<file path="config.mk">
export PLATFORM = ihp-sg13g2
export DESIGN_NAME = pc_fetch_sequencer
export DESIGN_NICKNAME = d
export VERILOG_FILES = /design/src/rtl/pc_fetch_sequencer.sv
export SDC_FILE = /design/constraint.sdc
export NUM_CORES = 1
export LEC_CHECK = 0
export BUFFER_PORTS_ARGS = -buffer_cell sg13g2_buf_2
export CAP_MARGIN = 5
export CORE_ASPECT_RATIO = 0.9
export CORE_UTILIZATION = 45
export CTS_CLUSTER_SIZE = 5
export DETAILED_ROUTE_END_ITERATION = 10
export GPL_TIMING_DRIVEN = 0
export PLACE_DENSITY = 0.78
export SLEW_MARGIN = 20
export SYNTH_ARGS = -nofsm -noshare
export SYNTH_HDL_FRONTEND = slang
export SYNTH_SLANG_ARGS = --single-unit
</file>
<file path="constraint.sdc">
create_clock -name clk -period 1.33 [get_ports clk]
set_clock_uncertainty 0.1 [all_clocks]
set_input_delay 0.0665 -clock clk [delete_from_list [all_inputs] [get_ports clk]]
set_output_delay 0.0665 -clock clk [all_outputs]
set_load 0.02 [all_outputs]
</file>
<file path="src/rtl/pc_fetch_sequencer.sv">
// Program counter and instruction fetch stage: fetches one word per step over a
// req/ready handshake, presents it to the core for one cycle, then picks the next PC.
module pc_fetch_sequencer #(
  parameter logic [15:0] RESET_PC = 16'h0000
) (
  input  logic        clk,
  input  logic        reset,
  input  logic        start,
  input  logic        stop,
  output logic        mem_req,
  output logic [15:0] mem_addr,
  input  logic        mem_ready,
  input  logic [15:0] mem_rdata,
  output logic [15:0] instr,
  output logic        instr_valid,
  input  logic [15:0] jump_addr,
  input  logic [15:0] stack_top,
  output logic [15:0] pc,
  output logic [15:0] retired,
  output logic        halted
);

  typedef enum logic [1:0] {S_IDLE, S_FETCH, S_EXEC, S_HALT} state_t;

  localparam logic [1:0] OP_CALL = 2'b01;
  localparam logic [1:0] OP_RET  = 2'b11;

  state_t      state_q, state_d;
  logic [15:0] pc_q, pc_d;
  logic [15:0] instr_q, instr_d;
  logic [15:0] retired_q, retired_d;
  logic        halted_q, halted_d;
  logic        mem_req_q, mem_req_d;
  logic        instr_valid_q, instr_valid_d;
  logic [1:0]  op;

  assign op = instr_q[15:14];

  always_comb begin
    state_d   = state_q;
    pc_d      = pc_q;
    instr_d   = instr_q;
    retired_d = retired_q;
    halted_d  = halted_q;
    case (state_q)
      S_IDLE: if (start) state_d = S_FETCH;
      S_FETCH: begin
        if (mem_ready) begin
          instr_d = mem_rdata;
          state_d = S_EXEC;
        end
      end
      S_EXEC: begin
        retired_d = retired_q + 16'd1;
        case (op)
          OP_CALL: pc_d = jump_addr;
          OP_RET:  pc_d = stack_top;
          default: begin
            // Sequential step off the top of the address space halts instead of wrapping.
            if (pc_q == 16'hFFFF) halted_d = 1'b1;
            else                  pc_d     = pc_q + 16'd1;
          end
        endcase
        if (halted_d)  state_d = S_HALT;
        else if (stop) state_d = S_IDLE;
        else           state_d = S_FETCH;
      end
      S_HALT:  state_d = S_HALT;
      default: state_d = S_IDLE;
    endcase
  end

  // Handshake outputs are registered from the next state, so mem_ready never reaches mem_req combinationally.
  assign mem_req_d     = (state_d == S_FETCH);
  assign instr_valid_d = (state_d == S_EXEC);

  always_ff @(posedge clk or posedge reset) begin
    if (reset) begin
      state_q       <= S_IDLE;
      pc_q          <= RESET_PC;
      instr_q       <= 16'h0000;
      retired_q     <= 16'h0000;
      halted_q      <= 1'b0;
      mem_req_q     <= 1'b0;
      instr_valid_q <= 1'b0;
    end else begin
      state_q       <= state_d;
      pc_q          <= pc_d;
      instr_q       <= instr_d;
      retired_q     <= retired_d;
      halted_q      <= halted_d;
      mem_req_q     <= mem_req_d;
      instr_valid_q <= instr_valid_d;
    end
  end

  assign mem_req     = mem_req_q;
  assign mem_addr    = pc_q;
  assign instr       = instr_q;
  assign instr_valid = instr_valid_q;
  assign pc          = pc_q;
  assign retired     = retired_q;
  assign halted      = halted_q;

endmodule
</file>
-- Yosys cells after proc, flatten, opt, wreduce, memory -nomap -nowiden
Index checks and enable logic that the tools add are counted.
- logic and storage cells: 32
- register bits after elaboration: 53
- output and inout port bits: 67
- input bits: 53
- mux-type cells: 10
- add/sub/neg operators: 2
- equality and inequality tests: 9
- reductions and logical operators: 4
- operators by type and width (cell ; count):
    $add A16 B1 Y16 const B ; 2
    $pmux W16 S2 ; 1
    $eq A16 B16 Y1 const B ; 1
    $mux W16 ; 1
    $eq A2 B2 Y1 const B ; 4
    $pmux W2 S4 ; 1
    $eq A2 B1 Y1 const B ; 3
    $mux W2 ; 3
    $mux W1 ; 4
    $reduce_and A2 Y1 ; 2
    $ne A3 B1 Y1 const B ; 1
    $logic_not A2 Y1 ; 1
    $reduce_or A2 Y1 ; 1

-- Longest topological paths before layout
Gate-level depths: netlist of run 1.
- word-level depth: 7
- gate-level depth with buffers: 7
- depth with buffers taken out: 5

-- Worst setup path after synthesis of run 1
No wires, ideal clock.
- kind: register to register
- from: register retired_q[3], in the netlist retired[3]
- to: register retired_q[15], in the netlist retired[15]
- setup time: 0.124 ns
- clock period less this slack: 1.424 ns
- buffers on the path: 0
- slack: -0.094 ns
- data arrival time: 1.199 ns
- stages on the path, launching flop included: 6
- data required time: 1.106 ns
- path through: dfrbpq_1 > and4_1 > nand4_1 > nor4_2 > nand4_1 > xnor2_1
- longest elaborated chain between the ends: 1
- RTL lines (what ; line ; source):
    start, declared ; 31 ; logic [15:0] retired_q, retired_d;
    start signal, assigned ; 90 ; retired_q <= retired_d;
    $add A16 B1 Y16 ; 54 ; retired_d = retired_q + 16'd1;
Every way passes these cells.
A chain may end at the register's enable or synchronous reset.

-- Worst setup path in the final report of run 1
- from: register pc_q[2], in the netlist mem_addr[2]
- to: register pc_q[6], in the netlist mem_addr[6]
- longest elaborated chain between the ends: 3
- elaborated cells between the ends (all ways): 6
- classes of those cells: add/sub (1); eq/ne (2); mux (2); reduce/logical (1)
- RTL lines (what ; line ; source):
    start, declared ; 29 ; logic [15:0] pc_q, pc_d;
    start signal, assigned ; 88 ; pc_q <= pc_d;
    $add A16 B1 Y16 / $eq A16 B16 Y1 (equally long branches) ; 61, 60 ;
    $mux W16 / $ne A3 B1 Y1 (equally long branches) ; n/a ;
    $pmux W16 S2 / $reduce_and A2 Y1 (equally long branches) ; n/a ;
Parallel ways exist; a longest one is shown, timed or not. The select of a mux whose other input is x is not followed.

==> results of run 1 <==
==> through the flow <==
stage / total power [µW] / instances / setup slack (ns)
3_3_place_gp: 5590 / 402 / -0.365
6_report: 6750 / 484 / 0.00155
4_1_cts: 6500 / 465 / 0.000774
2_1_floorplan: 4690 / 283 / -0.0130
3_5_place_dp: 5740 / 423 / -0.303
5_1_grt: 7120 / 484 / -0.0677
==> routing by layer <==
metal   up-vias  wire length [µm]
Metal3       90              5630
Metal4        0               414
Metal2     1220              6720
Metal5        -                 0
Metal1     1393                 -
==> cell usage in the layout (no fill, tap or decap), drive strengths merged <==
master,synthesis,final
and4,3,3
inv,18,21
nand2,22,22
dfrbpq,53,53
or2,1,1
xnor2,12,12
nor2,10,10
a221oi,1,1
nand3,14,14
a22oi,10,10
nor2b,8,8
and3,2,2
buf,29,209
mux2,22,22
dlygate4sd3,0,18
nor4,3,3
xor2,4,4
nand2b,12,12
o21ai,23,23
or4,1,1
a21oi,15,15
and2,4,4
a21o,4,4
nand4,5,5
nor3,7,7
==> power by group <==
group | total [µW] | internal (µW) | switching [µW]
logic | 2870 | 1330 | 1540
registers | 3250 | 2950 | 302
clock network | 635 | 290 | 345
total | 6750 | 4570 | 2180
==> worst register-to-register path: stages (launching register included) <==
cell             delay [ns]
sg13g2_dfrbpq_2        0.21
sg13g2_nand3_1         0.12
sg13g2_buf_8           0.12
sg13g2_nor4_2          0.19
sg13g2_a21oi_2         0.13
sg13g2_buf_2           0.12
sg13g2_buf_4           0.11
sg13g2_a21oi_1         0.09
==> sequential cells by signal, summed over array words and instances (netlist names) <==
name	count
instr_valid	1
instr	16
state_q	2
halted	1
mem_addr	16
mem_req	1
retired	16
==> final cells by class <==
class                      instances  area, µm²  share of cell area, %
sequential                        53       2630                   37.5
multi-input combinational        183       2030                   28.9
timing repair buffer             185       1830                   26.1
buffer                            29        249                   3.55
clock buffer                      13        160                   2.28
inverter                          18       98.0                   1.40
clock inverter                     3       16.3                  0.233
==> final timing paths <==
path                        startpoint          end  depth (start not counted)
max in group asynchronous        reset  retired[11]                          6
hold reg to reg             retired[5]   retired[5]                          1
setup reg to reg           mem_addr[2]  mem_addr[6]                          7
setup / recovery           mem_addr[2]  mem_addr[6]                          7
hold / removal                   start   state_q[0]                          4
min in group asynchronous        reset  mem_addr[8]                          4
==> logic make-up after synthesis <==
logic type	share of synthesized area, %
xor+xnor	4.75
compound gates	10.6
mux	8.16
flops	53.1
simple gates	17.1
buf+inv	6.34
==> timing repair <==
action,CTS,global route
pin swaps,7,13
resized for setup,22,26
hold endpoints to repair,19,0
setup buffers,8,19
setup endpoints to repair,28,29
hold buffers,18,0
==> results.md, run 1 <==
- The part of the cycle the worst path needs is about 100%.
- The standard cell with the maximum stage delay on the critical path is sg13g2_dfrbpq_2.
- The cell at the root of the clock tree is sg13g2_buf_4.
- The clock reaches the later pin of the worst-skew pair after 0.23 ns.
- At the end of the flow the core is filled with cells to between 60% and 70%.
- The die area is slightly below 0.02 mm².
- Counting every instance in the synthesized netlist gives 283.
- Summing all placed instances gives a cell area of around 0.0061 mm².
- The transition time of the tightest slew-check pin is 0.256 ns.
- The layer carrying the most global-route usage is Metal2.
- The clock passes through at most 2 buffers.
- The count of buffering cells on the critical path with inverters included is 3.
- The number of endpoints with negative hold slack in the final report is 0.
- The count of distinct cell types in the synthesized netlist is 27.
- The warning count from the yosys run is 1.
- The worst setup path is captured at a flop.
- The required time reported for the critical path endpoint is 1.33 ns.
- The count of routing violations after the opening detailed-route iteration is 160.
- The design received a total of 0 well taps at floorplan.
- The commonest cells after synthesis are sg13g2_dfrbpq_1 (53), sg13g2_buf_1 (28), sg13g2_o21ai_1 (23).
- The worst supply voltage drop on vdd is ~13 mV.
- The HPWL after detailed placement is 9.65 mm.
- For this run, the register share of the synthesized area comes to ~53%.
- sg13g2_dfrbpq_1 is the most common cell in the netlist.
- The via count is 2703.
- Pin placement for this block handled 120 I/O pins.
- In the global route stage, Metal4 resource usage came out at 0%.
- The mean cell area of the mapped netlist is around 17 µm².
- Compared with the post-synthesis result, the final layout area differs by 43.2%.
- The first global-routing pass estimated 19.0 mm of wire.
- The finished cells cover about 0.0070 mm².
- The via count of the first global-routing pass is around 2800.
- The max-fanout violation count is 0.
- Max-cap violations in this run came to 0.
- Data on the critical path arrives at its endpoint at roughly 1.3 ns.
- After the last flow step, the layout net total stands at around 530.
- The TritonCTS clock tree is done.
- The number of endpoints failing setup at the final stage is 0.
- The total of buffers placed on input and output ports is 119.
- The detail route stage leaves a number of antenna-violating nets equal to 0.
- The most area-hungry cell type in the Yosys netlist is sg13g2_dfrbpq_1.
- The most common flop cell mapped by yosys is sg13g2_dfrbpq_1.
- The critical-path maximum fanout is 8.
- The remaining global-route overflow is 0.
- In this run, CTS created clock tree buffers numbering 9.
- Setup repair after global routing could not meet its margin everywhere.
- At the end of routability-driven placement, the weighted congestion stood at 0.548.
- Ranked by total cell area, the synthesized netlist is headed by sg13g2_dfrbpq_1 (53%), sg13g2_mux2_1 (8.2%), sg13g2_o21ai_1 (4.3%).
- The kind of path behind the tightest hold check is primary input to flop.
- Traced cell by cell, the critical path runs through nand3_1 -> buf_8 -> nor4_2 -> a21oi_2 -> buf_2 -> buf_4 -> a21oi_1.
- The largest single stage delay on the critical path is around 0.21 ns.
- Headroom to the max-slew limit came out at between 80% and 90%.
- The initial antenna violation count is 0.
- 0 antenna diodes ended up in the layout.
- The clock-pin slew of the registers on the worst-case setup and hold paths is about 0.050 ns.
- The core area is a little over 0.01 mm².
- The global routing usage summed across all routing layers is under 10%.
- The reported leakage power is between 0.2 and 0.3 µW.
- For this configuration, the core starts out at a cell density of 47.3%.
- The launching element type of the critical path is a flop.
- The floorplan has 25 rows.
- The clock net in this run drives a total of 53 sinks.
- Entering global routing, the biggest net connects 9 pins.
- The Metal2 global-route usage is 22.2%.
- The max-slew violation total from the final report came to 0.
- The area of the mapped netlist is approximately 0.005 mm².
- The average detailed-routed wire length per instance is ~26 µm.
- Of the post-synthesis cell area, the dominant cell type holds between 50% and 60%.
- Fill cells in the final layout number around 510.
- The critical path start-end classification is flop to flop.
- Dividing the detail-routed via count by the number of cells gives about 5.6.
- The DRC violations left is 0.
- Hold is met by ~0.031 ns.
- The worst register-to-register path has a setup slack of 0.002 ns.
- Synthesis produced a netlist with a net count of 336.
- The width of the chip is between 100 and 150 µm.
- The final layout contains routed wiring with a total length of approximately 13 mm.
- The run finished with clean final reports.
- The kind of cell with the highest combined delay along the critical path is buffers and inverters.
- The fraction of layout instances using a drive strength above 1 is a little over a third.
- The first-pass iteration count of the detailed router is 4.
- The final critical delay including setup and external delays is between 1 and 1.5 ns.
- The ratio of total power to cell area is between 900 and 1000 mW/mm².
- The setup total negative slack is 0 ns.
- After synthesis the netlist holds a flip-flop and latch count of 53.
- The die is 134 µm tall.
- In this run the number of H-tree levels came out at 3.
- Derived from the worst setup path, the maximum achievable clock frequency is between 700 and 800 MHz.
- In the global route stage, Metal3 resource usage came out at between 10% and 20%.
No activity file was read; power rests on OpenSTA's default activity.
==> run 2: changes to the inputs <==
Settings changed: BUFFER_PORTS_ARGS -buffer_cell sg13g2_buf_2 to -buffer_cell sg13g2_buf_1.
==> results.md, run 2 (synthesis results as in run 1) <==
- The flow ran to the end, but the final reports show violations.
- The final reports fail on setup timing.
- The min-delay analysis places its worst path in the category primary input to flop.
- The floorplan step set the die height to around 130 µm.
- The critical-path maximum fanout is 8.
- The part of the cycle the worst path needs is 101%.
- Timing would allow up to around 740 MHz.
- The tree built by TritonCTS fans out to between 50 and 60 sinks.
- The final RePlAce weighted congestion is roughly 0.55.
- In this run the remaining antenna-violating nets after routing total 0.
- The total number of placement rows is 25.
- For this block, wires on Metal2 add up to around 6.8 mm.
- STA puts the critical path data arrival time at between 1 and 1.5 ns.
- The initial antenna violation count is 0.
- The later-pin clock latency in the skew report is ~0.24 ns.
- The number of endpoints failing setup at the final stage is 3.
- The first detailed-routing pass took 4 iterations.
- The number of buffers between clock root and the deepest sink is 2.
- The area growth from synthesis to layout is 36.3%.
- The number of levels the H-tree was split into is 3.
- The first element of the critical path is mem_addr[6].
- Counting the buffers created by CTS gives 9.
- The reported leakage power is 0.269 µW.
- The ratio of total power to cell area is around 960 mW/mm².
- Setup repair after global routing could not meet its margin everywhere.
- The count of inserted tapcells is 0.
- Clock-pin slew was measured on the worst setup and hold paths at about 0.060 ns.
- Across every metal layer, demand over resource in global routing totals around 8.8%.
- Leaving out fill and tap cells, the most frequent cell in the layout is sg13g2_buf_1.
- The max-slew violation total from the final report came to 0.
- The post-route netlist has a little under a tenth of its cells at a drive strength greater than 1.
- By instance count, the cell type seen most on the critical path is sg13g2_buf_2.
- Once detailed placement completed, the half-perimeter wirelength came to roughly 9.5 mm.
- The count of fill cells added during filler insertion is ~540.
- The top-level port count is 120.
- The worst register-to-register path has a setup slack of -0.02 ns.
- The average detailed-routed wire length per instance is about 26 µm.
- The worst supply voltage drop on vdd is 10.8 mV.
- After layout, the design draws a total of ~6400 µW.
- The max-fanout violation count is 0.
- The width of the chip is 145 µm.
- Using the TritonRoute via totals, the vias-per-cell ratio works out to about 5.6.
- After detailed routing, the number of remaining DRC violations is 0.
- The final critical delay including setup and external delays is between 1 and 1.5 ns.
- Prior to clock tree synthesis, the placed netlist has a worst setup slack of -0.261 ns.
- After detailed placement, the design holds a cell count of about 420.
- The first-pass GRT wire length is between 15 and 20 mm.
- Wires add up to between 10 and 15 mm.
- The final cell count without fillers is 479.
- The top cell types in the final layout, fill and taps aside, are sg13g2_buf_1 (178), sg13g2_dfrbpq_1 (41), sg13g2_o21ai_1 (23).
- In this design, the stage delay of the slowest critical-path cell is 0.21 ns.
- The signal on the critical path passes through nand4_1 -> buf_2 -> nor4_2 -> a21oi_2 -> buf_2 -> buf_4 -> o21ai_1 -> a22oi_1.
- The tree is rooted in a sg13g2_buf_4.
- In this run the tightest slew margin relative to its limit is between 80% and 90%.
- The number of endpoints with negative hold slack in the final report came to 0.
- Summed over all nets, wire length on Metal3 after detailed routing comes to 5.48 mm.
- The final layout contains approximately 530 nets.
- The initial cell density of the core is a little under half.
- The via count is 2692.
- The critical path capture point type is a flop.
- In this run the worst setup path terminates at mem_addr[7].
- In this run the critical register-to-register path is captured at mem_addr[7].
- Port buffering added between 100 and 150 buffers.
- At the pin with the least slew margin, the transition time is roughly 0.25 ns.
- The startpoint identified for the worst register-to-register timing path is mem_addr[6].
- For this design, the slowest cell found on the critical path is sg13g2_dfrbpq_2.
- The die area is roughly 0.019 mm².
- The number of cells on the worst reg-to-reg path is 8.
- The tool flagged a number of max-cap violations equal to 0.
- The via count of the first global-routing pass came to ~2800.
- By startpoint and endpoint, the worst setup path is classified as flop to flop.
- The worst setup path is launched from a flop.
- The maximum number of pins on one net before global-route repair is 9.
- After floorplanning, the core was sized to cover just over 0.01 mm².
- The antenna diode count is 0.
- The remaining global-route overflow is 0.
- The required time reported for the critical path endpoint is 1.34 ns.
- In the detailed route, the total length drawn on Metal4 is between 200 and 250 µm.
- In this run, the number of DRC markers left after iteration 0 of detailed routing was 214.
- Summed over all failing endpoints, the final setup total negative slack is -0.0248 ns.
- The TritonCTS clock tree is done.
- Once routing completed, OpenROAD measured the worst setup slack at -0.0182 ns.
## run 2: metal layers
metal	share of wire (%)	track usage, %	vias up
Metal1	-	-	1390
Metal2	54	22.9	1238
Metal3	44	13.6	62
Metal4	2.0	0	2
Metal5	0.12	0	-
## run 2: worst min-delay path by stage
stage	start	endpoint	slack (ns)	cells after the start
after detailed placement	mem_rdata[14]	instr[14]	0.13	3
after CTS	start	mem_req	0.02	4
final	start	mem_req	0.03	4
after global routing	start	mem_req	0.04	4
after floorplan	mem_rdata[14]	instr[14]	0.06	2
after global placement	mem_rdata[14]	instr[14]	0.12	3
## run 2: cell type report
class | instances | area (µm²) | share of cell area, %
Timing Repair Buffer | 185 | 1570 | 23.6
Inverter | 18 | 98.0 | 1.47
Sequential cell | 53 | 2620 | 39.3
Multi-Input combinational cell | 183 | 2020 | 30.3
Clock buffer | 9 | 131 | 1.96
Clock inverter | 3 | 16.3 | 0.245
Buffer | 28 | 210 | 3.16
## run 2: power by group
group          switching [µW]  internal [µW]  total, µW
registers                 308           2930       3240
clock network             336            256        592
logic                    1490           1080       2570
total                    2130           4270       6400
## run 2: repair_timing
| action | 4_1_cts | 5_1_grt |
|---|---|---|
| setup buffers | 9 | 18 |
| endpoints found under the setup margin | 29 | 31 |
| hold buffers | 18 | 0 |
| endpoints found under the hold margin | 19 | 0 |
| gates resized for setup | 22 | 14 |
| pin swaps | 7 | 12 |
## run 2: worst max-delay path: cells and delay by family (launching register included)
kind | cells | cell delay, ns
flip-flops | 1 | 0.21
AND/OR/NAND/NOR | 2 | 0.34
buffers and inverters | 3 | 0.31
AO/OA/AOI/OAI | 3 | 0.25
## run 2: per-stage QoR
step / util [%] / instance area, µm² / hold WS, ns
final: 64.5 / 6670 / 0.0297
after global routing: 64.5 / 6670 / 0.0354
after CTS: 62.8 / 6500 / 0.0217
after detailed placement: 57.3 / 5920 / 0.132
after global placement: 55.8 / 5770 / 0.125
after floorplan: - / 4910 / 0.0621
==> run 3: changes to the inputs <==
--- a/config.mk
+++ b/config.mk
@@ -6,6 +6,7 @@
 export NUM_CORES = 1
 export LEC_CHECK = 0
+export ABC_AREA = 1
 export BUFFER_PORTS_ARGS = -buffer_cell sg13g2_buf_1
-export CAP_MARGIN = 5
+export CAP_MARGIN = 20
 export CORE_ASPECT_RATIO = 0.9
 export CORE_UTILIZATION = 45
--- a/constraint.sdc
+++ b/constraint.sdc
@@ -3,3 +3,3 @@
 set_input_delay 0.0665 -clock clk [delete_from_list [all_inputs] [get_ports clk]]
 set_output_delay 0.0665 -clock clk [all_outputs]
-set_load 0.02 [all_outputs]
+set_load 0.01 [all_outputs]
==> results.md, run 3 <==
- Wires add up to 12.7 mm.
- The first-pass GRT wire length is between 15 and 20 mm.
- The net count of the finished layout is about 560.
- The leading cell type in the layout, fill and taps excluded is sg13g2_buf_1.
- 0 antenna diodes ended up in the layout.
- Dividing the detail-routed wire length by the instance count gives approximately 25 µm.
- In this run the critical register-to-register path is launched from mem_addr[0].
- The critical path capture point type is a flop.
- For this design, the sink count on the clock tree is between 50 and 60.
- The wire-length estimate of the detail-placed layout is 9.25 mm.
- Clock-pin slew was measured on the worst setup and hold paths at 0.05 ns.
- The final reports fail on setup timing.
- The warning count from the yosys run is 1.
- The register share of total power is about half.
- The first element of the critical path is mem_addr[0].
- The synthesized netlist contains 24 unique library cells.
- Static timing analysis puts the maximum clock frequency at 515 MHz.
- The worst setup path is launched from a flop.
- Entering global routing, the biggest net connects 9 pins.
- The least setup slack across all paths after layout is -0.612 ns.
- Subtracting the final worst setup slack from the clock period gives about 2 ns.
- Power comes to approximately 6600 µW.
- Synthesis inferred between 50 and 60 register bits.
- The cell with the most instances after synthesis is sg13g2_dfrbpq_1.
- In the final layout, flip-flops and latches occupy about 0.0026 mm².
- The start point of the worst hold path is stack_top[8].
- The count of inserted tapcells is 0.
- The worst register-to-register path has a setup slack of -0.61 ns.
- Setup repair after global routing could not meet its margin everywhere.
- The cell area that synthesis handed to floorplanning was roughly 0.005 mm².
- The clock tree synthesis step divided the H-tree into 3 levels.
- The number of violations of the max-capacitance limit is 0.
- VDD sags by at most around 15 mV.
- The most area-hungry cell type in the Yosys netlist is sg13g2_dfrbpq_1.
- The number of clock buffers inserted by TritonCTS is 9.
- Dividing the synthesized area by the synthesized cell count gives approximately 17 µm².
- The max-fanout violation count is 0.
- The setup total negative slack is -11.38 ns.
- The via count of the first global-routing pass is approximately 2700.
- The share of the Yosys chip area taken by registers is 52.8%.
- The first-pass iteration count of the detailed router is 5.
- Compared with the post-synthesis result, the final layout area differs by 40.8%.
- In this run the standard cell core region covers 0.0104 mm².
- Summed over all nets, the switching power comes to slightly above 2000 µW.
- Internal power comes to around 4500 µW.
- The longest clock path from root to sink contains 2 buffers.
- The final worst hold slack is about 0.02 ns.
- The number of nets in the synthesized netlist is 350.
- After detailed routing, the number of vias per cell comes to ~5.5.
- Once the floorplan was initialized, standard cells occupied 47.4% of the core.
- In the layout the commonest cells are sg13g2_buf_1 (193), sg13g2_dfrbpq_1 (45), sg13g2_nand2_1 (39).
- The die area is just under 0.02 mm².
- The total of buffers placed on input and output ports is between 100 and 150.
- The via count is around 2800.
- In the finished design, the share of the clock period the worst path needs comes to 146%.
- The required time reported for the critical path endpoint is approximately 1.4 ns.
- The total number of placement rows is 25.
- After the first detailed-routing iteration, the DRC count stood at ~190.
- The remaining global-route overflow is 0.
- The critical path start-end classification is flop to flop.
- The tree is rooted in a sg13g2_buf_4.
- Setup violations remaining at the end of the flow were counted as 25.
- At the later pin of the worst-skew pair, clock insertion delay measures 0.23 ns.
- In this run switching power makes up between 30% and 40% of total power.
- Ranked by instance count, the synthesized netlist is headed by sg13g2_dfrbpq_1 (53), sg13g2_nand2_1 (42), sg13g2_inv_1 (34).
- The TritonCTS clock tree is done.
- In this run the vertical extent of the chip is 134 µm.
- Data on the critical path arrives at its endpoint at around 2.0 ns.
- Measured against its own limit, the worst slew margin works out to a little under nine tenths.
- In the routed design, unresolved DRC markers number 0.
- Power spread over the standard cell area amounts to between 900 and 1000 mW/mm².
- The tightest min-delay check is of the primary input to flop type.
- Summing all multi-input logic gate instances after layout gives around 0.0019 mm².
- The clock network power share is 9.6%.
- Of the cells placed in the final design, the portion with a size suffix greater than 1 is 13.9%.
- Along the worst hold path, the cell count comes to 5.
- The run finished, with violations left.
- The path depth of the worst reg2reg path is 23.
- The count of fill cells added during filler insertion is approximately 500.
- The detail route stage leaves a number of antenna-violating nets equal to 0.
- For this design the static power due to leakage is approximately 0.27 µW.
- The share of the synthesized area in the top cell type is a little over half.
- Counting every instance in the synthesized netlist gives a little under 300.
- In the post-synthesis netlist, the biggest area contributors are sg13g2_dfrbpq_1 (53%), sg13g2_nand2_1 (6.2%), sg13g2_mux2_1 (5.5%).
- The max-slew violation total from the final report is 0.
- The critical-path maximum fanout is 3.
- The transition time of the tightest slew-check pin is between 0.3 and 0.4 ns.
- The initial antenna violation count is 0.
- Routability-driven placement finished with a final weighted congestion of approximately 0.52.
- The most common flop cell mapped by yosys is sg13g2_dfrbpq_1.
- The die is between 100 and 150 µm wide.
- The number of endpoints with negative hold slack in the final report is 0.
- The global routing usage summed across all routing layers is under 10%.
- The fraction of power consumed by combinational cells is approximately 41%.
- Pin placement for this block handled 120 I/O pins.
-- run 3: cell types whose count changed in the layout (fill, tap and decap cells not counted), sizes merged, moves of 4 or more --
cell    previous run  this run
a21o               4         0
a21oi             15        21
a22oi             10        16
and2               4         0
buf              204       217
inv               21        39
mux2              22        15
nand2             22        44
nand2b            12         0
nor2              10        34
o21ai             23         3
-- run 3: cells by family (layout without fill, tap and decap cells) --
group	Yosys count	in the layout	synth area share [%]
compound gates	40	40	9.39
flops	53	53	52.8
buf+inv	61	275	9.33
xor+xnor	11	11	3.25
simple gates	117	117	19.7
mux	15	15	5.53
-- run 3: final timing paths --
path | end
setup / recovery | mem_addr[3]
hold / removal | mem_addr[8]
setup reg to reg | mem_addr[3]
hold reg to reg | retired[10]
max in group asynchronous | instr[12]
min in group asynchronous | mem_addr[4]
-- run 3: layout make-up --
cell class	count	share of cell area, %
Inverter	36	3.01
Timing Repair Buffer	198	25.3
Buffer	25	3.77
Sequential cell	53	37.7
Clock buffer	13	2.30
Clock inverter	3	0.236
Multi-Input combinational cell	183	27.7
-- run 3: critical path, cell delays in order (launching register included) --
cell	delay, ns
sg13g2_dfrbpq_2	0.20
sg13g2_nand2_2	0.04
sg13g2_buf_1	0.06
sg13g2_buf_1	0.07
sg13g2_buf_1	0.06
sg13g2_buf_1	0.07
sg13g2_buf_1	0.08
sg13g2_buf_1	0.07
sg13g2_buf_1	0.07
sg13g2_buf_1	0.07
sg13g2_buf_1	0.07
sg13g2_buf_1	0.07
sg13g2_buf_1	0.07
sg13g2_buf_1	0.06
sg13g2_buf_1	0.08
sg13g2_buf_1	0.09
sg13g2_buf_1	0.13
sg13g2_nor2_1	0.06
sg13g2_inv_1	0.05
sg13g2_nand2_1	0.05
sg13g2_nand3_1	0.04
sg13g2_nand2_1	0.06
sg13g2_nor2_1	0.09
sg13g2_a21oi_2	0.04
-- run 3: metrics by stage --
| step | util, % | setup slack (ns) | std cells | area [µm²] |
|---|---|---|---|---|
| 6_report | 66.7 | -0.612 | 511 | 6930 |
| 3_5_place_dp | 57.2 | -1.16 | 435 | 5950 |
| 5_1_grt | 66.7 | -0.755 | 511 | 6930 |
| 2_1_floorplan | - | -0.362 | 297 | 4940 |
| 4_1_cts | 65.1 | -0.540 | 498 | 6760 |
| 3_3_place_gp | 55.9 | -0.565 | 416 | 5810 |
-- run 3: timing repair --
action | in CTS | in global routing
hold buffers | 19 | 0
cloned | 0 | 0
pin swaps | 5 | 6
endpoints found under the hold margin | 19 | 0
gates resized for setup | 24 | 18
setup buffers | 44 | 25
setup endpoints to repair | 36 | 37
-- run 3: routing by layer --
metal | vias up | track usage [%] | wire length (µm)
Metal1 | 1422 | - | -
Metal2 | 1271 | 24.4 | 7230
Metal3 | 95 | 11.7 | 4850
Metal4 | 0 | 0.122 | 637
Metal5 | - | 0 | 0
-- run 3: power by group through the flow --
stage	Clock, µW	Combinational [µW]	Sequential [µW]
after floorplan	0	1330	3330
after global routing	705	2970	3300
after global placement	0	2120	3250
after detailed placement	0	2250	3260
final	631	2720	3250
after CTS	643	2480	3240
